The PDK used here is ASAP7 with modified .lib files: the timing, capacitance and power values were changed, while the .lef, .gds and wire RC files are unchanged. All results below are for the modified .lib, and differ from what the original PDK gives.

[config.mk]
export PLATFORM = asap7
export DESIGN_NAME = ternary_matvec
export DESIGN_NICKNAME = d
export VERILOG_FILES = /design/src/rtl/ternary_matvec.sv
export SDC_FILE = /design/constraint.sdc
export NUM_CORES = 1
export LEC_CHECK = 0
export ABC_AREA = 1
export BC_NLDM_LIB_FILES = /design/modified/asap7sc7p5t_AO_RVT_FF_nldm_211120.lib /design/modified/asap7sc7p5t_INVBUF_RVT_FF_nldm_220122.lib /design/modified/asap7sc7p5t_OA_RVT_FF_nldm_211120.lib /design/modified/asap7sc7p5t_SIMPLE_RVT_FF_nldm_211120.lib /design/modified/asap7sc7p5t_SEQ_RVT_FF_nldm_220123.lib
export BUFFER_PORTS_ARGS = -buffer_cell BUFx2_ASAP7_75t_R
export CORE_ASPECT_RATIO = 1.4
export CORE_MARGIN = 1
export CORE_UTILIZATION = 30
export CORNER = BC
export DETAILED_ROUTE_END_ITERATION = 10
export GPL_ROUTABILITY_DRIVEN = 0
export SLEW_MARGIN = 20
export SYNTH_ARGS = -nofsm -noshare
export SYNTH_HDL_FRONTEND = slang
export SYNTH_SLANG_ARGS = --single-unit
[constraint.sdc]
# times in ps, capacitances in fF
create_clock -name clk_i -period 1930 [get_ports clk_i]
set_clock_uncertainty 20 [all_clocks]
set_input_delay 0 -clock clk_i [delete_from_list [all_inputs] [get_ports clk_i]]
set_output_delay 0 -clock clk_i [all_outputs]
set_load 1 [all_outputs]
[src/rtl/ternary_matvec.sv]
// Ternary (-1/0/+1) matrix-vector multiply: latches one x vector, streams M weight rows
// (one per cycle, 1-cycle read latency) and returns M saturated Q-format results.
module ternary_matvec #(
  parameter int D     = 8,
  parameter int M     = 8,
  parameter int WIDTH = 16,
  localparam int AW   = (M > 1) ? $clog2(M) : 1
) (
  input  logic               clk_i,
  input  logic               rst_i,
  input  logic               in_valid_i,
  output logic               in_ready_o,
  input  logic [D*WIDTH-1:0] x_i,
  output logic               w_rd_o,
  output logic [AW-1:0]      w_addr_o,
  input  logic [2*D-1:0]     w_data_i,
  output logic               out_valid_o,
  input  logic               out_ready_i,
  output logic [M*WIDTH-1:0] y_o,
  output logic               sat_o
);

  localparam int ACCW = WIDTH + $clog2(D) + 1;
  localparam logic [AW-1:0] LAST_ROW = AW'(M - 1);
  localparam logic signed [ACCW-1:0] SAT_MAX = {{(ACCW-WIDTH+1){1'b0}}, {(WIDTH-1){1'b1}}};
  localparam logic signed [ACCW-1:0] SAT_MIN = {{(ACCW-WIDTH+1){1'b1}}, {(WIDTH-1){1'b0}}};

  typedef enum logic [1:0] {S_IDLE, S_RUN, S_DONE} state_t;

  state_t                r_state;
  state_t                w_state_next;
  logic [D*WIDTH-1:0]    r_x;
  logic                  r_rd;
  logic [AW-1:0]         r_addr;
  logic                  r_acc_vld;
  logic [AW-1:0]         r_acc_row;
  logic                  r_sat;
  logic [WIDTH-1:0]      r_y [M];
  logic                  w_accept;
  logic signed [ACCW-1:0] w_acc;
  logic [WIDTH-1:0]      w_row_res;
  logic                  w_row_ovf;

  assign w_accept = (r_state == S_IDLE) && in_valid_i;

  // Handshake/strobe outputs are masked during reset so they read inactive immediately.
  assign in_ready_o  = (r_state == S_IDLE) && !rst_i;
  assign out_valid_o = (r_state == S_DONE) && !rst_i;
  assign w_rd_o      = r_rd && !rst_i;
  assign w_addr_o    = rst_i ? '0 : r_addr;
  assign sat_o       = r_sat;

  always_ff @(posedge clk_i) begin
    if (rst_i) begin
      r_state <= S_IDLE;
    end else begin
      r_state <= w_state_next;
    end
  end

  always_comb begin
    w_state_next = r_state;
    case (r_state)
      S_IDLE:  if (in_valid_i) w_state_next = S_RUN;
      S_RUN:   if (r_acc_vld && (r_acc_row == LAST_ROW)) w_state_next = S_DONE;
      S_DONE:  if (out_ready_i) w_state_next = S_IDLE;
      default: w_state_next = S_IDLE;
    endcase
  end

  // Row sum in a wide accumulator: -x of the most negative value cannot wrap here.
  always_comb begin
    w_acc = '0;
    for (int k = 0; k < D; k++) begin
      case (w_data_i[2*k +: 2])
        2'b01:   w_acc = w_acc + {{(ACCW-WIDTH){r_x[k*WIDTH+WIDTH-1]}}, r_x[k*WIDTH +: WIDTH]};
        2'b11:   w_acc = w_acc - {{(ACCW-WIDTH){r_x[k*WIDTH+WIDTH-1]}}, r_x[k*WIDTH +: WIDTH]};
        default: ;
      endcase
    end
  end

  always_comb begin
    w_row_ovf = 1'b0;
    w_row_res = w_acc[WIDTH-1:0];
    if (w_acc > SAT_MAX) begin
      w_row_res = SAT_MAX[WIDTH-1:0];
      w_row_ovf = 1'b1;
    end else if (w_acc < SAT_MIN) begin
      w_row_res = SAT_MIN[WIDTH-1:0];
      w_row_ovf = 1'b1;
    end
  end

  always_ff @(posedge clk_i) begin
    if (rst_i) begin
      r_x       <= '0;
      r_rd      <= 1'b0;
      r_addr    <= '0;
      r_acc_vld <= 1'b0;
      r_acc_row <= '0;
      r_sat     <= 1'b0;
      for (int r = 0; r < M; r++) r_y[r] <= '0;
    end else begin
      if (w_accept) begin
        r_x    <= x_i;
        r_sat  <= 1'b0;
        r_rd   <= 1'b1;
        r_addr <= '0;
      end else if (r_rd) begin
        if (r_addr == LAST_ROW) begin
          r_rd   <= 1'b0;
          r_addr <= '0;
        end else begin
          r_addr <= r_addr + 1'b1;
        end
      end
      // The row read this cycle arrives next cycle; track which row it is.
      r_acc_vld <= r_rd;
      r_acc_row <= r_addr;
      if (r_acc_vld) begin
        r_y[r_acc_row] <= w_row_res;
        if (w_row_ovf) r_sat <= 1'b1;
      end
    end
  end

  genvar gi;
  generate
    for (gi = 0; gi < M; gi++) begin : g_y
      assign y_o[gi*WIDTH +: WIDTH] = r_y[gi];
    end
  endgenerate

endmodule

[asap7_excerpts/config.mk]
# From asap7/config.mk (excerpt)
# The design's config.mk overrides what is set with ?=.
export DONT_USE_CELLS          = *x1p*_ASAP7* *xp*_ASAP7*
export DONT_USE_CELLS          += SDF* ICG*
export IO_PLACER_H             ?= M4
export IO_PLACER_V             ?= M5
export PLACE_DENSITY ?= 0.60
export MIN_ROUTING_LAYER       ?= M2
export MIN_CLK_ROUTING_LAYER   ?= M4
export MAX_ROUTING_LAYER       ?= M7
[asap7_excerpts/tech.lef]
# From asap7/lef/asap7_tech_1x_201209.lef (excerpt)
LAYER M2
  TYPE ROUTING ;
  DIRECTION HORIZONTAL ;
  WIDTH 0.018 ;
  PITCH 0.045 0.036 ;
END M2
LAYER M3
  TYPE ROUTING ;
  DIRECTION VERTICAL ;
  PITCH 0.036 ;
  WIDTH 0.018 ;
END M3
LAYER M4
  TYPE ROUTING ;
  DIRECTION HORIZONTAL ;
  PITCH 0.048 ;
  WIDTH 0.024 ;
END M4
LAYER M5
  TYPE ROUTING ;
  DIRECTION VERTICAL ;
  PITCH 0.048 ;
  WIDTH 0.024 ;
END M5
LAYER M6
  TYPE ROUTING ;
  DIRECTION HORIZONTAL ;
  PITCH 0.064 ;
  WIDTH 0.032 ;
END M6
LAYER M7
  TYPE ROUTING ;
  DIRECTION VERTICAL ;
  PITCH 0.064 ;
  WIDTH 0.032 ;
  TYPE ROUTING ;
  DIRECTION VERTICAL ;
END M7
# From asap7/lef/asap7sc7p5t_28_R_1x_220121a.lef (excerpt)
SITE asap7sc7p5t
  CLASS CORE ;
  SIZE 0.054 BY 0.270 ;
END asap7sc7p5t
[asap7_excerpts/setRC.tcl]
# From asap7/setRC.tcl (excerpt)
# kohm/um and fF/um, for estimates until the routed wires are extracted.
set_layer_rc -layer M2 -resistance 4.62311E-02 -capacitance 1.84542E-01
set_layer_rc -layer M3 -resistance 3.63251E-02 -capacitance 1.53955E-01
set_layer_rc -layer M4 -resistance 2.03083E-02 -capacitance 1.89434E-01
set_layer_rc -layer M5 -resistance 1.93005E-02 -capacitance 1.71593E-01
set_layer_rc -layer M6 -resistance 1.18619E-02 -capacitance 1.76146E-01
set_layer_rc -layer M7 -resistance 1.25311E-02 -capacitance 1.47030E-01
set_wire_rc -signal -resistance 3.23151E-02 -capacitance 1.73323E-01
set_wire_rc -clock -resistance 5.13971E-02 -capacitance 1.44549E-01
[asap7_excerpts/modified/cells.lib]
/* Modified .lib (not the original ASAP7 values) */
/* Excerpt of the modified library that the flow read. Cells: for some kinds of gate, the type with
   the most total area after synthesis of run 1. It also covers part of the worst setup path after
   synthesis of run 1. Some of that path's arcs have their delay table, with only the index points
   near the path's slews and loads. Where several tables fit an arc's edges, the slowest sets its
   delay; tables that set no delay on this path are left out. Further tables are examples, with
   their first few index points only. All files have the units and conditions of the first. Other
   cells, attributes and tables are omitted. */
/* /design/modified/asap7sc7p5t_AO_RVT_FF_nldm_211120.lib (modified) */
library (asap7sc7p5t_AO_RVT_FF_nldm_211120) {
  delay_model : table_lookup;
  capacitive_load_unit (1,ff);
  leakage_power_unit : "1pW";
  time_unit : "1ps";
  voltage_unit : "1V";
  nom_voltage : 0.77;
  lu_table_template (delay_template_7x7_x1) {
    variable_1 : input_net_transition;
    variable_2 : total_output_net_capacitance;
  }
  cell (AO21x1_ASAP7_75t_R) {
    area : 0.08748;
    pin (Y) {
      direction : output;
      function : "(A1 * A2) + (B)";
      timing () {
        related_pin : "B";
        timing_sense : positive_unate;
        timing_type : combinational;
        when : "(!A1 * A2)";
        cell_fall (delay_template_7x7_x1) {
          index_1 ("5, 10");
          index_2 ("0.72, 1.44, 2.88, 5.76");
          values ( \
            "10.64, 12.1899, 14.8825, 19.7944", \
            "11.4315, 12.9826, 15.6673, 20.5867" \
          );
        }
      }
    }
    pin (A1) {
      direction : input;
      capacitance : 0.620008;
    }
    pin (A2) {
      direction : input;
      capacitance : 0.634173;
    }
    pin (B) {
      direction : input;
      capacitance : 0.634463;
    }
  }
  cell (AO22x1_ASAP7_75t_R) {
    area : 0.13122;
    leakage_power () {
      value : 74.7527;
    }
    pin (Y) {
      direction : output;
      function : "(A1 * A2) + (B1 * B2)";
    }
    pin (A1) {
      direction : input;
      capacitance : 0.415121;
    }
    pin (A2) {
      direction : input;
      capacitance : 0.451093;
    }
    pin (B1) {
      direction : input;
      capacitance : 0.439486;
    }
    pin (B2) {
      direction : input;
      capacitance : 0.466129;
    }
  }
}
/* /design/modified/asap7sc7p5t_INVBUF_RVT_FF_nldm_220122.lib (modified) */
library (asap7sc7p5t_INVBUF_RVT_FF_nldm_211120) {
  lu_table_template (delay_template_7x7_x1) {
    variable_1 : input_net_transition;
    variable_2 : total_output_net_capacitance;
  }
  cell (BUFx2_ASAP7_75t_R) {
    area : 0.0729;
    leakage_power () {
      value : 173.957;
    }
    pin (Y) {
      direction : output;
      function : "A";
      timing () {
        related_pin : "A";
        timing_sense : positive_unate;
        timing_type : combinational;
        cell_rise (delay_template_7x7_x1) {
          index_1 ("5, 10");
          index_2 ("1.44, 2.88, 5.76");
          values ( \
            "12.448, 14.6914, 18.6695", \
            "13.9437, 16.1814, 20.1619" \
          );
        }
      }
    }
    pin (A) {
      direction : input;
      capacitance : 0.519338;
    }
  }
  cell (INVx1_ASAP7_75t_R) {
    area : 0.04374;
    leakage_power () {
      value : 38.4871;
    }
    pin (Y) {
      direction : output;
      function : "!A";
    }
    pin (A) {
      direction : input;
      capacitance : 0.711065;
    }
  }
  cell (INVx6_ASAP7_75t_R) {
    area : 0.11664;
    pin (Y) {
      direction : output;
      function : "!A";
      timing () {
        related_pin : "A";
        timing_sense : negative_unate;
        timing_type : combinational;
        cell_fall (delay_template_7x7_x1) {
          index_1 ("20, 40, 80");
          index_2 ("5.76, 11.52, 23.04, 46.08");
          values ( \
            "8.72074, 12.2704, 17.7713, 27.3917", \
            "10.9468, 15.6996, 22.9473, 34.0303", \
            "13.6079, 19.9399, 29.6747, 44.2464" \
          );
        }
      }
    }
    pin (A) {
      direction : input;
      capacitance : 4.02119;
    }
  }
}
/* /design/modified/asap7sc7p5t_OA_RVT_FF_nldm_211120.lib (modified) */
library (asap7sc7p5t_OA_RVT_FF_nldm_211120) {
  lu_table_template (delay_template_7x7_x1) {
    variable_1 : input_net_transition;
    variable_2 : total_output_net_capacitance;
  }
  power_lut_template (power_template_7x7_x1) {
    variable_1 : input_transition_time;
    variable_2 : total_output_net_capacitance;
  }
  cell (OAI21x1_ASAP7_75t_R) {
    area : 0.11664;
    leakage_power () {
      value : 89.7431;
    }
    pin (Y) {
      direction : output;
      function : "(!A1 * !A2) + (!B)";
      timing () {
        related_pin : "A2";
        timing_sense : negative_unate;
        timing_type : combinational;
        cell_fall (delay_template_7x7_x1) {
          index_1 ("10, 20, 40");
          index_2 ("0.72, 1.44");
          values ( \
            "4.99832, 6.12224", \
            "5.93955, 7.20948", \
            "7.21956, 8.78831" \
          );
        }
      }
      internal_power () {
        related_pin : "B";
        when : "(!A1 * A2)";
        rise_power (power_template_7x7_x1) {
          index_1 ("5, 10");
          index_2 ("0.72, 1.44, 2.88");
          values ( \
            "0.448331, 0.457, 0.469057", \
            "0.437945, 0.443176, 0.454229" \
          );
        }
      }
    }
    pin (A1) {
      direction : input;
      capacitance : 1.1029;
    }
    pin (A2) {
      direction : input;
      capacitance : 0.960239;
    }
    pin (B) {
      direction : input;
      capacitance : 1.22721;
    }
  }
}
/* /design/modified/asap7sc7p5t_SIMPLE_RVT_FF_nldm_211120.lib (modified) */
library (asap7sc7p5t_SIMPLE_RVT_FF_nldm_250407) {
  lu_table_template (delay_template_7x7) {
    variable_1 : input_net_transition;
    variable_2 : total_output_net_capacitance;
  }
  power_lut_template (power_template_7x7) {
    variable_1 : input_transition_time;
    variable_2 : total_output_net_capacitance;
  }
  cell (AND3x1_ASAP7_75t_R) {
    area : 0.08748;
    cell_leakage_power : 73.5098;
    leakage_power () {
      value : 73.5098;
    }
    pin (Y) {
      direction : output;
      function : "(A * B * C)";
      timing () {
        related_pin : "B";
        timing_sense : positive_unate;
        timing_type : combinational;
        cell_rise (delay_template_7x7) {
          index_1 ("5, 10");
          index_2 ("0.72, 1.44, 2.88");
          values ( \
            "19.1206, 22.0898, 27.1615", \
            "20.1992, 23.1598, 28.2365" \
          );
        }
      }
    }
    pin (A) {
      direction : input;
      capacitance : 0.58799;
    }
    pin (B) {
      direction : input;
      capacitance : 0.551202;
    }
    pin (C) {
      direction : input;
      capacitance : 0.580875;
    }
  }
  cell (FAx1_ASAP7_75t_R) {
    area : 0.20412;
    cell_leakage_power : 175.97;
    leakage_power () {
      value : 175.97;
    }
    pin (CON) {
      direction : output;
      function : "(!A * !B) + (!A * !CI) + (!B * !CI)";
      timing () {
        related_pin : "CI";
        timing_sense : negative_unate;
        timing_type : combinational;
        when : "(A * !B)";
        cell_fall (delay_template_7x7) {
          index_1 ("20, 40, 80");
          index_2 ("1.44, 2.88, 5.76");
          values ( \
            "14.6197, 19.3548, 28.6931", \
            "18.5044, 24.07, 33.5594", \
            "23.3959, 30.7308, 42.5852" \
          );
        }
      }
    }
    pin (SN) {
      direction : output;
      function : "(A * B * !CI) + (A * !B * CI) + (!A * B * CI) + (!A * !B * !CI)";
    }
    pin (A) {
      direction : input;
      capacitance : 1.47116;
    }
    pin (B) {
      direction : input;
      capacitance : 1.61423;
    }
    pin (CI) {
      direction : input;
      capacitance : 1.18893;
    }
  }
  cell (NAND2x1_ASAP7_75t_R) {
    area : 0.08748;
    cell_leakage_power : 114.646;
    leakage_power () {
      value : 114.646;
    }
    pin (Y) {
      direction : output;
      function : "(!A) + (!B)";
      internal_power () {
        related_pin : "B";
        rise_power (power_template_7x7) {
          index_1 ("5, 10, 20");
          index_2 ("0.72, 1.44, 2.88");
          values ( \
            "0.305611, 0.334131, 0.360227", \
            "0.278735, 0.303479, 0.332261", \
            "0.269234, 0.284037, 0.303896" \
          );
        }
      }
    }
    pin (A) {
      direction : input;
      capacitance : 0.798445;
    }
    pin (B) {
      direction : input;
      capacitance : 0.799607;
    }
  }
  cell (NAND3x1_ASAP7_75t_R) {
    area : 0.16038;
    pin (Y) {
      direction : output;
      function : "(!A) + (!B) + (!C)";
      timing () {
        related_pin : "A";
        timing_sense : negative_unate;
        timing_type : combinational;
        cell_rise (delay_template_7x7) {
          index_1 ("10, 20, 40");
          index_2 ("0.72, 1.44");
          values ( \
            "5.58655, 6.93395", \
            "7.16282, 8.87482", \
            "9.4567, 11.6751" \
          );
        }
      }
    }
    pin (A) {
      direction : input;
      capacitance : 1.0513;
    }
    pin (B) {
      direction : input;
      capacitance : 1.02265;
    }
    pin (C) {
      direction : input;
      capacitance : 0.986723;
    }
  }
  cell (NOR2x1_ASAP7_75t_R) {
    area : 0.08748;
    cell_leakage_power : 73.3966;
    leakage_power () {
      value : 73.3966;
    }
    pin (Y) {
      direction : output;
      function : "(!A * !B)";
      timing () {
        related_pin : "A";
        timing_sense : negative_unate;
        timing_type : combinational;
        cell_rise (delay_template_7x7) {
          index_1 ("5, 10, 20");
          index_2 ("0.72, 1.44");
          values ( \
            "4.73646, 6.05516", \
            "5.58723, 6.94802", \
            "6.68329, 8.30574" \
          );
        }
      }
    }
    pin (A) {
      direction : input;
      capacitance : 0.740819;
    }
    pin (B) {
      direction : input;
      capacitance : 0.750849;
    }
  }
  cell (OR2x2_ASAP7_75t_R) {
    area : 0.08748;
    cell_leakage_power : 197.578;
    leakage_power () {
      value : 197.578;
    }
    pin (Y) {
      direction : output;
      function : "(A) + (B)";
      timing () {
        related_pin : "A";
        timing_sense : positive_unate;
        timing_type : combinational;
        cell_rise (delay_template_7x7) {
          index_1 ("5, 10");
          index_2 ("1.44, 2.88, 5.76");
          values ( \
            "14.2837, 16.639, 20.7911", \
            "15.8444, 18.1936, 22.3534" \
          );
        }
      }
    }
    pin (A) {
      direction : input;
      capacitance : 0.447813;
    }
    pin (B) {
      direction : input;
      capacitance : 0.446193;
    }
  }
  cell (XOR2x2_ASAP7_75t_R) {
    area : 0.16038;
    cell_leakage_power : 149.834;
    leakage_power () {
      value : 149.834;
    }
    pin (Y) {
      direction : output;
      function : "(A * !B) + (!A * B)";
      timing () {
        related_pin : "A";
        timing_sense : non_unate;
        timing_type : combinational;
        cell_rise (delay_template_7x7) {
          index_1 ("5, 10");
          index_2 ("1.44, 2.88");
          values ( \
            "24.8792, 27.6636", \
            "26.4595, 29.2484" \
          );
        }
      }
    }
    pin (A) {
      direction : input;
      capacitance : 0.936076;
    }
    pin (B) {
      direction : input;
      capacitance : 1.01684;
    }
  }
}
/* /design/modified/asap7sc7p5t_SEQ_RVT_FF_nldm_220123.lib (modified) */
library (asap7sc7p5t_SEQ_RVT_FF_nldm_220123) {
  lu_table_template (delay_template_7x7) {
    variable_1 : input_net_transition;
    variable_2 : total_output_net_capacitance;
  }
  power_lut_template (passive_power_template_7x1) {
    variable_1 : input_transition_time;
  }
  cell (DFFHQNx1_ASAP7_75t_R) {
    area : 0.2916;
    leakage_power () {
      value : 149.191;
    }
    pin (QN) {
      direction : output;
      function : "IQN";
      timing () {
        related_pin : "CLK";
        timing_sense : non_unate;
        timing_type : rising_edge;
        cell_rise (delay_template_7x7) {
          index_1 ("5, 10");
          index_2 ("1.44, 2.88, 5.76, 11.52");
          values ( \
            "27.0729, 31.049, 37.7041, 49.3537", \
            "28.1921, 32.1727, 38.8428, 50.5019" \
          );
        }
      }
    }
    pin (CLK) {
      direction : input;
      capacitance : 0.396728;
      internal_power () {
        when : "(!D * !QN)";
        fall_power (passive_power_template_7x1) {
          index_1 ("5, 10, 20");
          values ( \
            "0.70804, 0.702325, 0.697238" \
          );
        }
      }
    }
    pin (D) {
      direction : input;
      capacitance : 0.472226;
    }
    ff (IQN,IQNN) {
      clocked_on : "CLK";
      next_state : "!D";
    }
  }
}
# results with the modified .lib
**The excerpt's cells in the synthesized netlist of run 1**

Instances and area:

| cell type | number | area (um^2) |
|---|---|---|
| DFFHQNx1 | 267 | 77.857 |
| NAND2x1 | 768 | 67.185 |
| NAND3x1 | 252 | 40.416 |
| OAI21x1 | 186 | 21.695 |
| NOR2x1 | 232 | 20.295 |
| INVx1 | 454 | 19.858 |
| AO22x1 | 136 | 17.846 |
| XOR2x2 | 96 | 15.396 |
| AO21x1 | 125 | 10.935 |
| FAx1 | 35 | 7.144 |
| BUFx2 | 43 | 3.135 |
| AND3x1 | 32 | 2.799 |
| OR2x2 | 23 | 2.012 |
| INVx6 | 1 | 0.117 |
| other types (31) | 469 | 60.113 |
| all cells | 3,119 | 366.804 |

**Worst setup path after synthesis of run 1, arc by arc**

No wires, ideal clock.

- Path kind: reg-to-reg
- Clock arrival at the launching flip-flop: 0.0 ps

Arc by arc:

| cell type | pins | edges | slew at the input (ps) | load capacitance (fF) | cell delay (ps) |
|---|---|---|---|---|---|
| DFFHQNx1 | CLK -> QN | rise -> rise | 0.0 | 4.44 | 33.5 |
| INVx1 | A -> Y | rise -> fall | 25.3 | 2.45 | 14.9 |
| NAND2x1 | B -> Y | fall -> rise | 18.5 | 0.55 | 5.8 |
| AND3x1 | B -> Y | rise -> rise | 7.0 | 1.24 | 21.7 |
| AOI21x1 | B -> Y | rise -> fall | 14.3 | 2.08 | 7.4 |
| FAx1 | A -> CON | fall -> rise | 12.0 | 1.90 | 17.4 |
| FAx1 | CI -> CON | rise -> fall | 29.4 | 2.23 | 19.2 |
| FAx1 | CON -> SN | fall -> rise | 26.8 | 0.72 | 11.1 |
| NOR2x1 | A -> Y | rise -> fall | 21.1 | 0.63 | 7.4 |
| AO21x1 | B -> Y | fall -> fall | 7.6 | 2.27 | 14.2 |
| FAx1 | A -> CON | fall -> rise | 10.4 | 0.71 | 12.2 |
| INVx1 | A -> Y | rise -> fall | 21.0 | 1.19 | 9.8 |
| [40 not listed] | n/a | n/a | n/a | n/a | n/a |
| AO21x1 | B -> Y | fall -> fall | 6.8 | 0.96 | 11.4 |
| OAI21x1 | A2 -> Y | fall -> rise | 5.9 | 2.60 | 9.0 |
| INVx1 | A -> Y | rise -> fall | 14.8 | 1.61 | 9.9 |
| FAx1 | B -> SN | fall -> fall | 12.1 | 0.74 | 22.3 |
| NOR2x1 | A -> Y | fall -> rise | 16.4 | 1.24 | 7.4 |
| AOI21x1 | B -> Y | rise -> fall | 9.5 | 2.29 | 6.8 |
| NAND3x1 | A -> Y | fall -> rise | 12.7 | 0.72 | 6.0 |
| NOR2x1 | A -> Y | rise -> fall | 9.4 | 1.24 | 6.6 |
| AOI21x1 | A1 -> Y | fall -> rise | 7.6 | 10.73 | 23.7 |
| INVx6 | A -> Y | rise -> fall | 47.1 | 12.85 | 17.3 |
| NAND2x2 | A -> Y | fall -> rise | 22.2 | 7.67 | 14.1 |
| OAI21x1 | A2 -> Y | rise -> fall | 19.3 | 0.47 | 5.4 |

- Arrival time: 771.9 ps
- Data required time: 1,903.0 ps
- Setup slack: 1,131.0 ps

# results with the modified .lib
==> metrics.cfg, run 1 <==
[outcome]
status = finished, final reports clean

[timing]
period_minus_slack_ps = 892
finalHoldViolations = 0
final_max_slew_viol_count = 0
setup_tns_ps = 0
finalSetupViolCount = 0
timing.final.crit_share_pct = 46.2
fmax_ghz = 1.12
rsz0062_at_grt = no
worst_slack_ps = 1038
relSlewSlack_pct = 30.2
tightest_slew_ps = 223

[drt]
vias = 29800
drt_iter0_drc = 369
ant_nets = 0
detailedRoute.firstPassIterationCount = 4
avgRoutedWirePerCell_um = 1.96
drcViolationCount = 0
drt-m2-wl_um = 3560
wl_m3_um = 4800
vias_per_cell = 6.31
dr_wl_m4_um = 753
wirelength_um = 9240

[logic_synthesis]
synth_most_common_cell = NAND2x1
synth_flop_cell = DFFHQNx1
yosysTopAreaCellShare_pct = 21.2
synth.area.top_cells = DFFHQNx1, NAND2x1, NAND3x1, OAI21x1, NOR2x1
synthesis.area_um2 = 367
yosys_warnings = 1
netlist_instances = 3119
seq_area_frac_synth_pct = 21.2
syn_nets = 3302
synth_common_cells = NAND2x1, INVx1, DFFHQNx1
synth_top_cell_by_area = DFFHQNx1
ys_ff_latch = 267
netlist-cell-type-count = 45
avgSynthCellArea_um2 = 0.118
async_flop_share_pct = 0

[clock_network]
clockBufferDepth = 3
cts_setup_buffers = 0
h-tree-depth = 1
root_buffer = BUFx8
cts_tree = done
clk_pin_slew_worst_paths_ps = 16
cts_sinks = 267
cts_buffers = 17
clock_latency_ps = 68

[global_routing]
groute.usage.overall_pct = 7.69
grt_max_degree = 91
overflow = 0
grt_pass1_wl_um = 13800
first_global_vias = 26600

[place]
dpl.hpwl_um = 6780
post_dp_cell_area_um2 = 390
place_ws_ps = 1026
dp_cells = 3696
port_buffers = 282

[layout]
area_growth_pct = 27.9
stdcell_count = 4718
final_cell_area_um2 = 469
antenna_cells = 0
nets = 4510
drive_gt1_share_pct = 39.0

[floorplanning]
initial_core_util_pct = 30.3
die_y_um = 43.4
std_cell_rows = 152
pin_count = 283
die_area_um2 = 1370
core_area_um2 = 1210
die_w_um = 31.6

[pwr]
clockPowerShare_pct = 11.9
cellPowerDensity_nw_per_um2 = 3160
seqPwrFrac_pct = 15.4
leakage_nw = 438
switching_share_pct = 46.5
internal_power_mw = 0.792
ir_drop_uv = 1290
p_sw_mw = 0.688
power_frac_comb_pct = 72.8

[worst_setup_path]
crit_type = flop to flop
crit_top_cell = FAx1
rrSetupSlack_ps = 1038
worst-path-max-fanout = 16
worstReg2RegStart = r_x[16]$_SDFFE_PP0P_
worst_ep_required_time_ps = 1970
crit_start = r_x[16]$_SDFFE_PP0P_
r2r-end = r_y[6][6]$_SDFFCE_PN0P_
rr_worst_depth = 59
slowest_delay_ps = 38
crit_arrival_ps = 932
start_kind = flop
cp-end-kind = flop
slowest_stage = DFFHQNx1

[job]
maxCapViolCount = 0

[min_path]
holdPathStages = 6
hp-start = in_valid_i
hp-class = input port to flop
holdPathEnd = r_state[0]$_SDFFE_PP0P_

## logic make-up (layout without fill, tap and decap cells)
| group | Yosys count | after routing | synth area share [%] |
|---|---|---|---|
| and+or+nand+nor | 1501 | 1501 | 44.3 |
| adders and majority gates | 43 | 43 | 2.23 |
| xor gates and xnor gates | 105 | 105 | 4.61 |
| AOI/OAI and AO/OA | 619 | 619 | 19.1 |
| buffers and inverters | 584 | 1802 | 8.53 |
| DFF | 267 | 267 | 21.2 |
## per-stage QoR
stage | hold slack, ps | util, % | power (mW)
after floorplan | -18.8 | - | 1.17
after CTS | -45.3 | 37.3 | 1.47
after global placement | -8.01 | 32.2 | 1.25
final | 2.81 | 38.8 | 1.48
after global routing | 1.49 | 38.8 | 1.54
after detailed placement | -7.87 | 32.2 | 1.26
## registers in the layout (all words and copies together) (netlist names)
name,cells
sat_o,1
r_acc_vld,1
r_y,128
r_x,128
r_rd,1
r_addr,3
r_state,2
r_acc_row,3
## metal layers
metal	vias up	global-route usage [%]	part of all wire, %
M1	12200	-	-
M2	16100	17.7	39
M3	1318	16.9	52
M4	100	1.50	8.2
M5	0	0.778	1.3
M6	0	0	0
M7	-	0	0
## power by group through the flow
| stage | logic (mW) | clock network [mW] | registers (mW) |
|---|---|---|---|
| 2_1_floorplan | 0.933 | 0 | 0.232 |
| 3_3_place_gp | 1.02 | 0 | 0.234 |
| 3_5_place_dp | 1.02 | 0 | 0.234 |
| 4_1_cts | 1.07 | 0.177 | 0.227 |
| 5_1_grt | 1.13 | 0.183 | 0.228 |
| 6_report | 1.08 | 0.175 | 0.228 |
## how the worst max path moves through the flow
stage | end | slack (ps) | cells after the start
6_report | r_y[6][6]$_SDFFCE_PN0P_ | 1038 | 59
4_1_cts | r_y[6][6]$_SDFFCE_PN0P_ | 1044 | 60
3_5_place_dp | r_y[7][7]$_SDFFCE_PN0P_ | 1026 | 60
3_3_place_gp | r_y[7][7]$_SDFFCE_PN0P_ | 1032 | 60
5_1_grt | r_y[6][6]$_SDFFCE_PN0P_ | 995 | 60
2_1_floorplan | r_y[0][11]$_SDFFCE_PN0P_ | 1131 | 59
## critical path, delay by kind of cell, from the launching register on
| family | cells | cell delay, ps |
|---|---|---|
| flip-flops | 1 | 38 |
| buffers and inverters | 11 | 142 |
| AND/OR/NAND/NOR | 16 | 115 |
| XOR/XNOR | 1 | 23 |
| AO/OA/AOI/OAI | 16 | 212 |
| adder cells (fa/ha/maj) | 15 | 318 |
## final cells by class
type / count / area, um^2
multi-input combinational: 2268 / 258
sequential: 267 / 77.9
timing repair buffer: 1278 / 93.2
clock buffer: 20 / 5.44
clock inverter: 9 / 1.24
fill: 5760 / 741
tap: 381 / 11.1
inverter: 495 / 22.4
## what timing repair did
| item | 4_1_cts | 5_1_grt |
|---|---|---|
| resized for setup | 0 | 0 |
| hold buffers | 748 | 245 |
| endpoints found under the setup margin | 0 | 0 |
| hold endpoints to repair | 267 | 62 |
## cell usage in the layout (no fill, tap or decap), types with 28 or more instances in the layout
cell type / count
BUFx2: 1276
NAND2x1: 768
INVx1: 454
DFFHQNx1: 267
NAND3x1: 252
NOR2x1: 231
OAI21x1: 186
AO22x1: 136
AO21x1: 125
AOI21x1: 120
XOR2x2: 96
NAND2x2: 88
OA21x2: 37
FAx1: 35
INVx2: 32
AND3x1: 32
NAND3x2: 28
(Power assumes the default switching activity.)
==> inputs of run 2 (changes only) <==
--- a/config.mk
+++ b/config.mk
@@ -5,7 +5,7 @@
 export SDC_FILE = /design/constraint.sdc
 export NUM_CORES = 1
 export LEC_CHECK = 0
-export ABC_AREA = 1
+export ABC_AREA = 0
 export BC_NLDM_LIB_FILES = /design/modified/asap7sc7p5t_AO_RVT_FF_nldm_211120.lib /design/modified/asap7sc7p5t_INVBUF_RVT_FF_nldm_220122.lib /design/modified/asap7sc7p5t_OA_RVT_FF_nldm_211120.lib /design/modified/asap7sc7p5t_SIMPLE_RVT_FF_nldm_211120.lib /design/modified/asap7sc7p5t_SEQ_RVT_FF_nldm_220123.lib
 export BUFFER_PORTS_ARGS = -buffer_cell BUFx2_ASAP7_75t_R
 export CORE_ASPECT_RATIO = 1.4
==> constraint.sdc (replaced) <==
# times in ps, capacitances in fF
create_clock -name clk_i -period 920 [get_ports clk_i]
set_clock_uncertainty 20 [all_clocks]
set_input_delay 0 -clock clk_i [delete_from_list [all_inputs] [get_ports clk_i]]
set_output_delay 0 -clock clk_i [all_outputs]
set_load 1 [all_outputs]
# results with the modified .lib
==> run 2 against run 1 <==
Against the previous run: critical path type unchanged; area after synthesis increased by 1.2%; critical endpoint is now r_y[1][14]$_SDFFCE_PN0P_; the run now ends with negative setup slack unresolved; worst setup slack got worse by 1200 ps; via count increased by 19%; sequential share of layout area decreased by 1.7 points; synthesized cell count decreased by 2.6%; fmax decreased by 18%; register-to-register slack got worse by 1200 ps; non-clock buffer count increased by 519; critical path depth unchanged; global-route usage increased by 1.7 points; hold slack got worse by 1.1 ps; die area increased by 1.1%.
==> metrics.cfg, run 2 <==
[min_path]
holdPathStages = 7
hp-class = input port to flop

[logic_synthesis]
synth_common_cells = INVx1, DFFHQNx1, NAND2x1
yosysTopAreaCellShare_pct = 21.0
synth_compound_area_share_pct = 31.4
netlist-cell-type-count = 50
synth_top_cell_by_area = DFFHQNx1
synth_flop_cell = DFFHQNx1
synth_most_common_cell = INVx1
ys_ff_latch = 267
yosys_warnings = 1
synth.area.top_cells = DFFHQNx1, XNOR2x2, NAND2x1, AO22x1, OA21x2
seq_area_frac_synth_pct = 21.0
synth_comb_area_leader = compound AO/OA/AOI/OAI gates
synthesis.area_um2 = 371
synth_xor_area_share_pct = 10.3
avgSynthCellArea_um2 = 0.122
netlist_instances = 3039
syn_nets = 3222
synth_fa_ha_area_share_pct = 3.98
async_flop_share_pct = 0
synthSimpleGateAreaFrac_pct = 25.8

[drt]
dr_wl_m4_um = 1020
wl_m3_um = 6170
avgRoutedWirePerCell_um = 2.25
drt-m2-wl_um = 4130
vias_per_cell = 6.96
vias = 35500
wirelength_um = 11500
drt_iter0_drc = 723
drcViolationCount = 0
ant_nets = 0
detailedRoute.firstPassIterationCount = 4

[global_routing]
overflow = 0
first_global_vias = 32100
groute.usage.overall_pct = 9.35
grt_max_degree = 75
grt_pass1_wl_um = 16900

[clock_network]
root_buffer = BUFx8
clock_latency_ps = 67
cts_sinks = 267
clk_pin_slew_worst_paths_ps = 14
clockBufferDepth = 3
cts_tree = done
h-tree-depth = 1
cts_buffers = 17

[worst_setup_path]
start_kind = flop
cp_num_cells = 59
crit_arrival_ps = 1122
slowest_stage = AND5x2
worst-path-max-fanout = 6
slowest_delay_ps = 33
crit_top_cell = FAx1
worst_ep_required_time_ps = 960
cp_num_buf_inv = 7
cp_top_family = simple AND/OR/NAND/NOR gates
cp-end-kind = flop
crit_type = flop to flop
rr_worst_depth = 59

[place]
dpl.hpwl_um = 7970
post_dp_cell_area_um2 = 438
port_buffers = 282

[timing]
relSlewSlack_pct = 32.3
finalSetupViolCount = 129
tightest_slew_ps = 217
worst_slack_ps = -162
final_max_slew_viol_count = 0
fmax_ghz = 0.924
rsz0062_at_grt = yes
period_minus_slack_ps = 1082
finalHoldViolations = 0
timing.final.crit_share_pct = 118

[layout]
final_cell_area_um2 = 521
nets = 4889
final_common_cell = BUFx2
largestRegisters = r_x x128, r_y x128
fin_util_pct = 42.5
fill_cells = 5885
area_growth_pct = 40.5
mostFrequentLayoutCells = BUFx2, BUFx3, INVx1, DFFHQNx1, NAND2x1
drive_gt1_share_pct = 56.7
antenna_cells = 0

[floorplanning]
std_cell_rows = 153
initial_core_util_pct = 30.2
pin_count = 283
die_y_um = 43.6
core_area_um2 = 1230
die_w_um = 31.7
die_area_um2 = 1380

[outcome]
status = finished with violations
violations = negative setup slack

[job]
maxCapViolCount = 0

run 2: cell types whose count changed after synthesis, sizes merged, moves of 66 or more:
cell / change
AND3: +92
OAI21: -138
OA21: +124
OR3: +73
NOR2: -135
XOR2: -76
BUF: +66
NAND2: -637
OAI22: +82
AND2: +145
INV: -123
NAND3: -243
XNOR2: +208
run 2: path summary, 6_finish.rpt:
check	from	end	slack (ps)
max reg2reg	r_x[0]$_SDFFE_PP0P_	r_y[1][14]$_SDFFCE_PN0P_	-162
min reg2reg	r_y[0][0]$_SDFFCE_PN0P_	r_y[0][0]$_SDFFCE_PN0P_	5
max	r_x[0]$_SDFFE_PP0P_	r_y[1][14]$_SDFFCE_PN0P_	-162
min	w_data_i[12]	r_y[4][2]$_SDFFCE_PN0P_	2
run 2: logic make-up after synthesis:
family / after synthesis
buffers and inverters: 527
adder cells (fa/ha/maj): 93
AO/OA/AOI/OAI: 918
XOR/XNOR: 237
AND/OR/NAND/NOR: 997
flip-flops: 267
run 2: worst min-delay path, stage by stage:
cell and delay, ps:
BUFx2 11, BUFx2 27, OA21x2 19, AO21x1 15, NAND2x1 7, OA21x2 10, OAI22x1 4
run 2: final cells by class:
| type | instances | area [um^2] | area share, % |
|---|---|---|---|
| clock inverter | 7 | 1.04 | 0.199 |
| inverter | 372 | 16.4 | 3.14 |
| clock buffer | 23 | 5.80 | 1.11 |
| tap | 383 | 11.2 | 2.14 |
| sequential | 267 | 77.9 | 14.9 |
| multi-input combinational | 2251 | 267 | 51.2 |
| timing repair buffer | 1797 | 142 | 27.3 |
run 2: repair_timing:
action	4_1_cts	5_1_grt
pin swaps	19	33
gates resized for setup	18	16
hold buffers	821	175
gates cloned	7	1
setup buffers	11	7
hold endpoints to repair	256	44
endpoints found under the setup margin	129	129
run 2: metal layers:
layer	GRT usage, %	share of wire, %
M7	0	0
M6	0	0.035
M5	0.971	1.3
M4	1.65	8.9
M3	21.5	54
M2	20.7	36
run 2: through the flow:
stage	TNS [ps]	hold slack (ps)	worst slack [ps]	instances
3_3_place_gp	-18564	-6.67	-155	4048
6_report	-19555	1.75	-162	5100
4_1_cts	-18985	-45.2	-156	4917
5_1_grt	-23893	2.55	-195	5100
3_5_place_dp	-19142	-6.59	-159	4048
2_1_floorplan	-20258	-17.5	-165	3039
Power of run 2 is left out: the tool's default activity adds up to more than one toggle a clock period on the data nets, which glitch-free logic cannot reach.
==> inputs of run 3 (changes only) <==
--- a/config.mk
+++ b/config.mk
@@ -14,7 +14,7 @@
 export CORNER = BC
 export DETAILED_ROUTE_END_ITERATION = 10
 export GPL_ROUTABILITY_DRIVEN = 0
-export SLEW_MARGIN = 20
+export SKIP_CTS_REPAIR_TIMING = 1
 export SYNTH_ARGS = -nofsm -noshare
 export SYNTH_HDL_FRONTEND = slang
 export SYNTH_SLANG_ARGS = --single-unit
# results with the modified .lib
==> run 3 against run 2 <==
Against the previous run: the run ends with negative hold slack, negative setup slack unresolved; die area did not move; routed wire length fell by 3.8%; flip-flop and latch count did not move; worst setup slack got worse by 1.7 ps; largest cell class unchanged; critical path depth rose by 1.
==> metrics.cfg, run 3 (synthesis gave the netlist of run 2 again) <==
[outcome]
status = finished with violations
violations = negative hold slack, negative setup slack

[global_routing]
groute.usage.overall_pct = 8.27
overflow = 0
grt_pass1_wl_um = 14800
first_global_vias = 27400
grt_max_degree = 75

[layout]
fill_cells = 5912
final_common_cell = BUFx2
nets = 4713
drive_gt1_share_pct = 55.0
fin_util_pct = 41.4
antenna_cells = 0
stdcell_count = 4924
mostFrequentLayoutCells = BUFx2, BUFx3, INVx1, DFFHQNx1, NAND2x1
area_growth_pct = 36.9
largestRegisters = r_x x128, r_y x128
final_cell_area_um2 = 508

[place]
port_buffers = 282
post_dp_cell_area_um2 = 438
dpl.hpwl_um = 7970
dp_cells = 4048

[worst_setup_path]
start_kind = flop
slowest_stage = AND5x2
slowest_delay_ps = 38
worst-path-max-fanout = 6
worst_ep_required_time_ps = 963
crit_arrival_ps = 1126
crit_top_cell = FAx1
cp-end-kind = flop
crit_type = flop to flop
rr_worst_depth = 60

[drt]
vias_per_cell = 6.98
dr_wl_m4_um = 954
drt-m2-wl_um = 4130
avgRoutedWirePerCell_um = 2.24
wl_m3_um = 5800
wirelength_um = 11000
detailedRoute.firstPassIterationCount = 4
drcViolationCount = 0
vias = 34300
drt_iter0_drc = 726
ant_nets = 0

[floorplanning]
die_w_um = 31.7
core_area_um2 = 1230
std_cell_rows = 153
initial_core_util_pct = 30.2
pin_count = 283
die_y_um = 43.6
die_area_um2 = 1380

[timing]
timing.final.crit_share_pct = 118
rsz0062_at_grt = yes
tightest_slew_ps = 225
worst_slack_ps = -164
relSlewSlack_pct = 29.8
period_minus_slack_ps = 1084
hold_ws_ps = -35.6
final_max_slew_viol_count = 0
fmax_ghz = 0.923
finalHoldViolations = 24
finalSetupViolCount = 129

[clock_network]
cts_buffers = 17
h-tree-depth = 1
clock_latency_ps = 67
root_buffer = BUFx8
cts_tree = done
clk_pin_slew_worst_paths_ps = 13
cts_sinks = 267
clockBufferDepth = 3

[job]
maxCapViolCount = 0

[min_path]
hp-class = input port to flop
holdPathStages = 5

==> run 3: cell types whose count changed in the layout (fill, tap and decap cells not counted), sizes merged <==
cell   change
BUF      -175
NAND2      -1
==> run 3: metal layers <==
metal  share of wire, %  track usage (%)
M7                    0                0
M6                0.045                0
M5                  1.3             1.07
M4                  8.6             1.50
M3                   53             17.9
M2                   37             19.4
==> run 3: worst paths after layout <==
check,start,endpoint,slack (ps)
max,r_x[0]$_SDFFE_PP0P_,r_y[0][14]$_SDFFCE_PN0P_,-164
min,x_i[71],r_x[71]$_SDFFE_PP0P_,-36
max reg2reg,r_x[0]$_SDFFE_PP0P_,r_y[0][14]$_SDFFCE_PN0P_,-164
min reg2reg,r_y[0][0]$_SDFFCE_PN0P_,r_y[0][0]$_SDFFCE_PN0P_,5
==> run 3: cell type report <==
class | count | area [um^2] | area share, %
clock buffer | 23 | 5.80 | 1.14
clock inverter | 7 | 1.04 | 0.204
inverter | 372 | 16.4 | 3.22
multi-input combinational | 2250 | 266 | 52.4
sequential | 267 | 77.9 | 15.3
tap | 383 | 11.2 | 2.20
timing repair buffer | 1622 | 129 | 25.5
==> run 3: worst max-delay path: cells and delay by family (launching register included) <==
kind	cells	cell delay, ps
fa+ha+maj	12	207
xor+xnor	6	152
compound gates	9	103
simple gates	26	465
buf+inv	7	91
flops	1	31
==> run 3: stage by stage <==
step / setup TNS, ps / worst slack [ps]
detailed placement: -19142 / -159
floorplan: -20258 / -165
global route: -23581 / -194
CTS: -19579 / -162
global placement: -18564 / -155
finish: -19422 / -164
Power of run 3 is left out for the same reason.
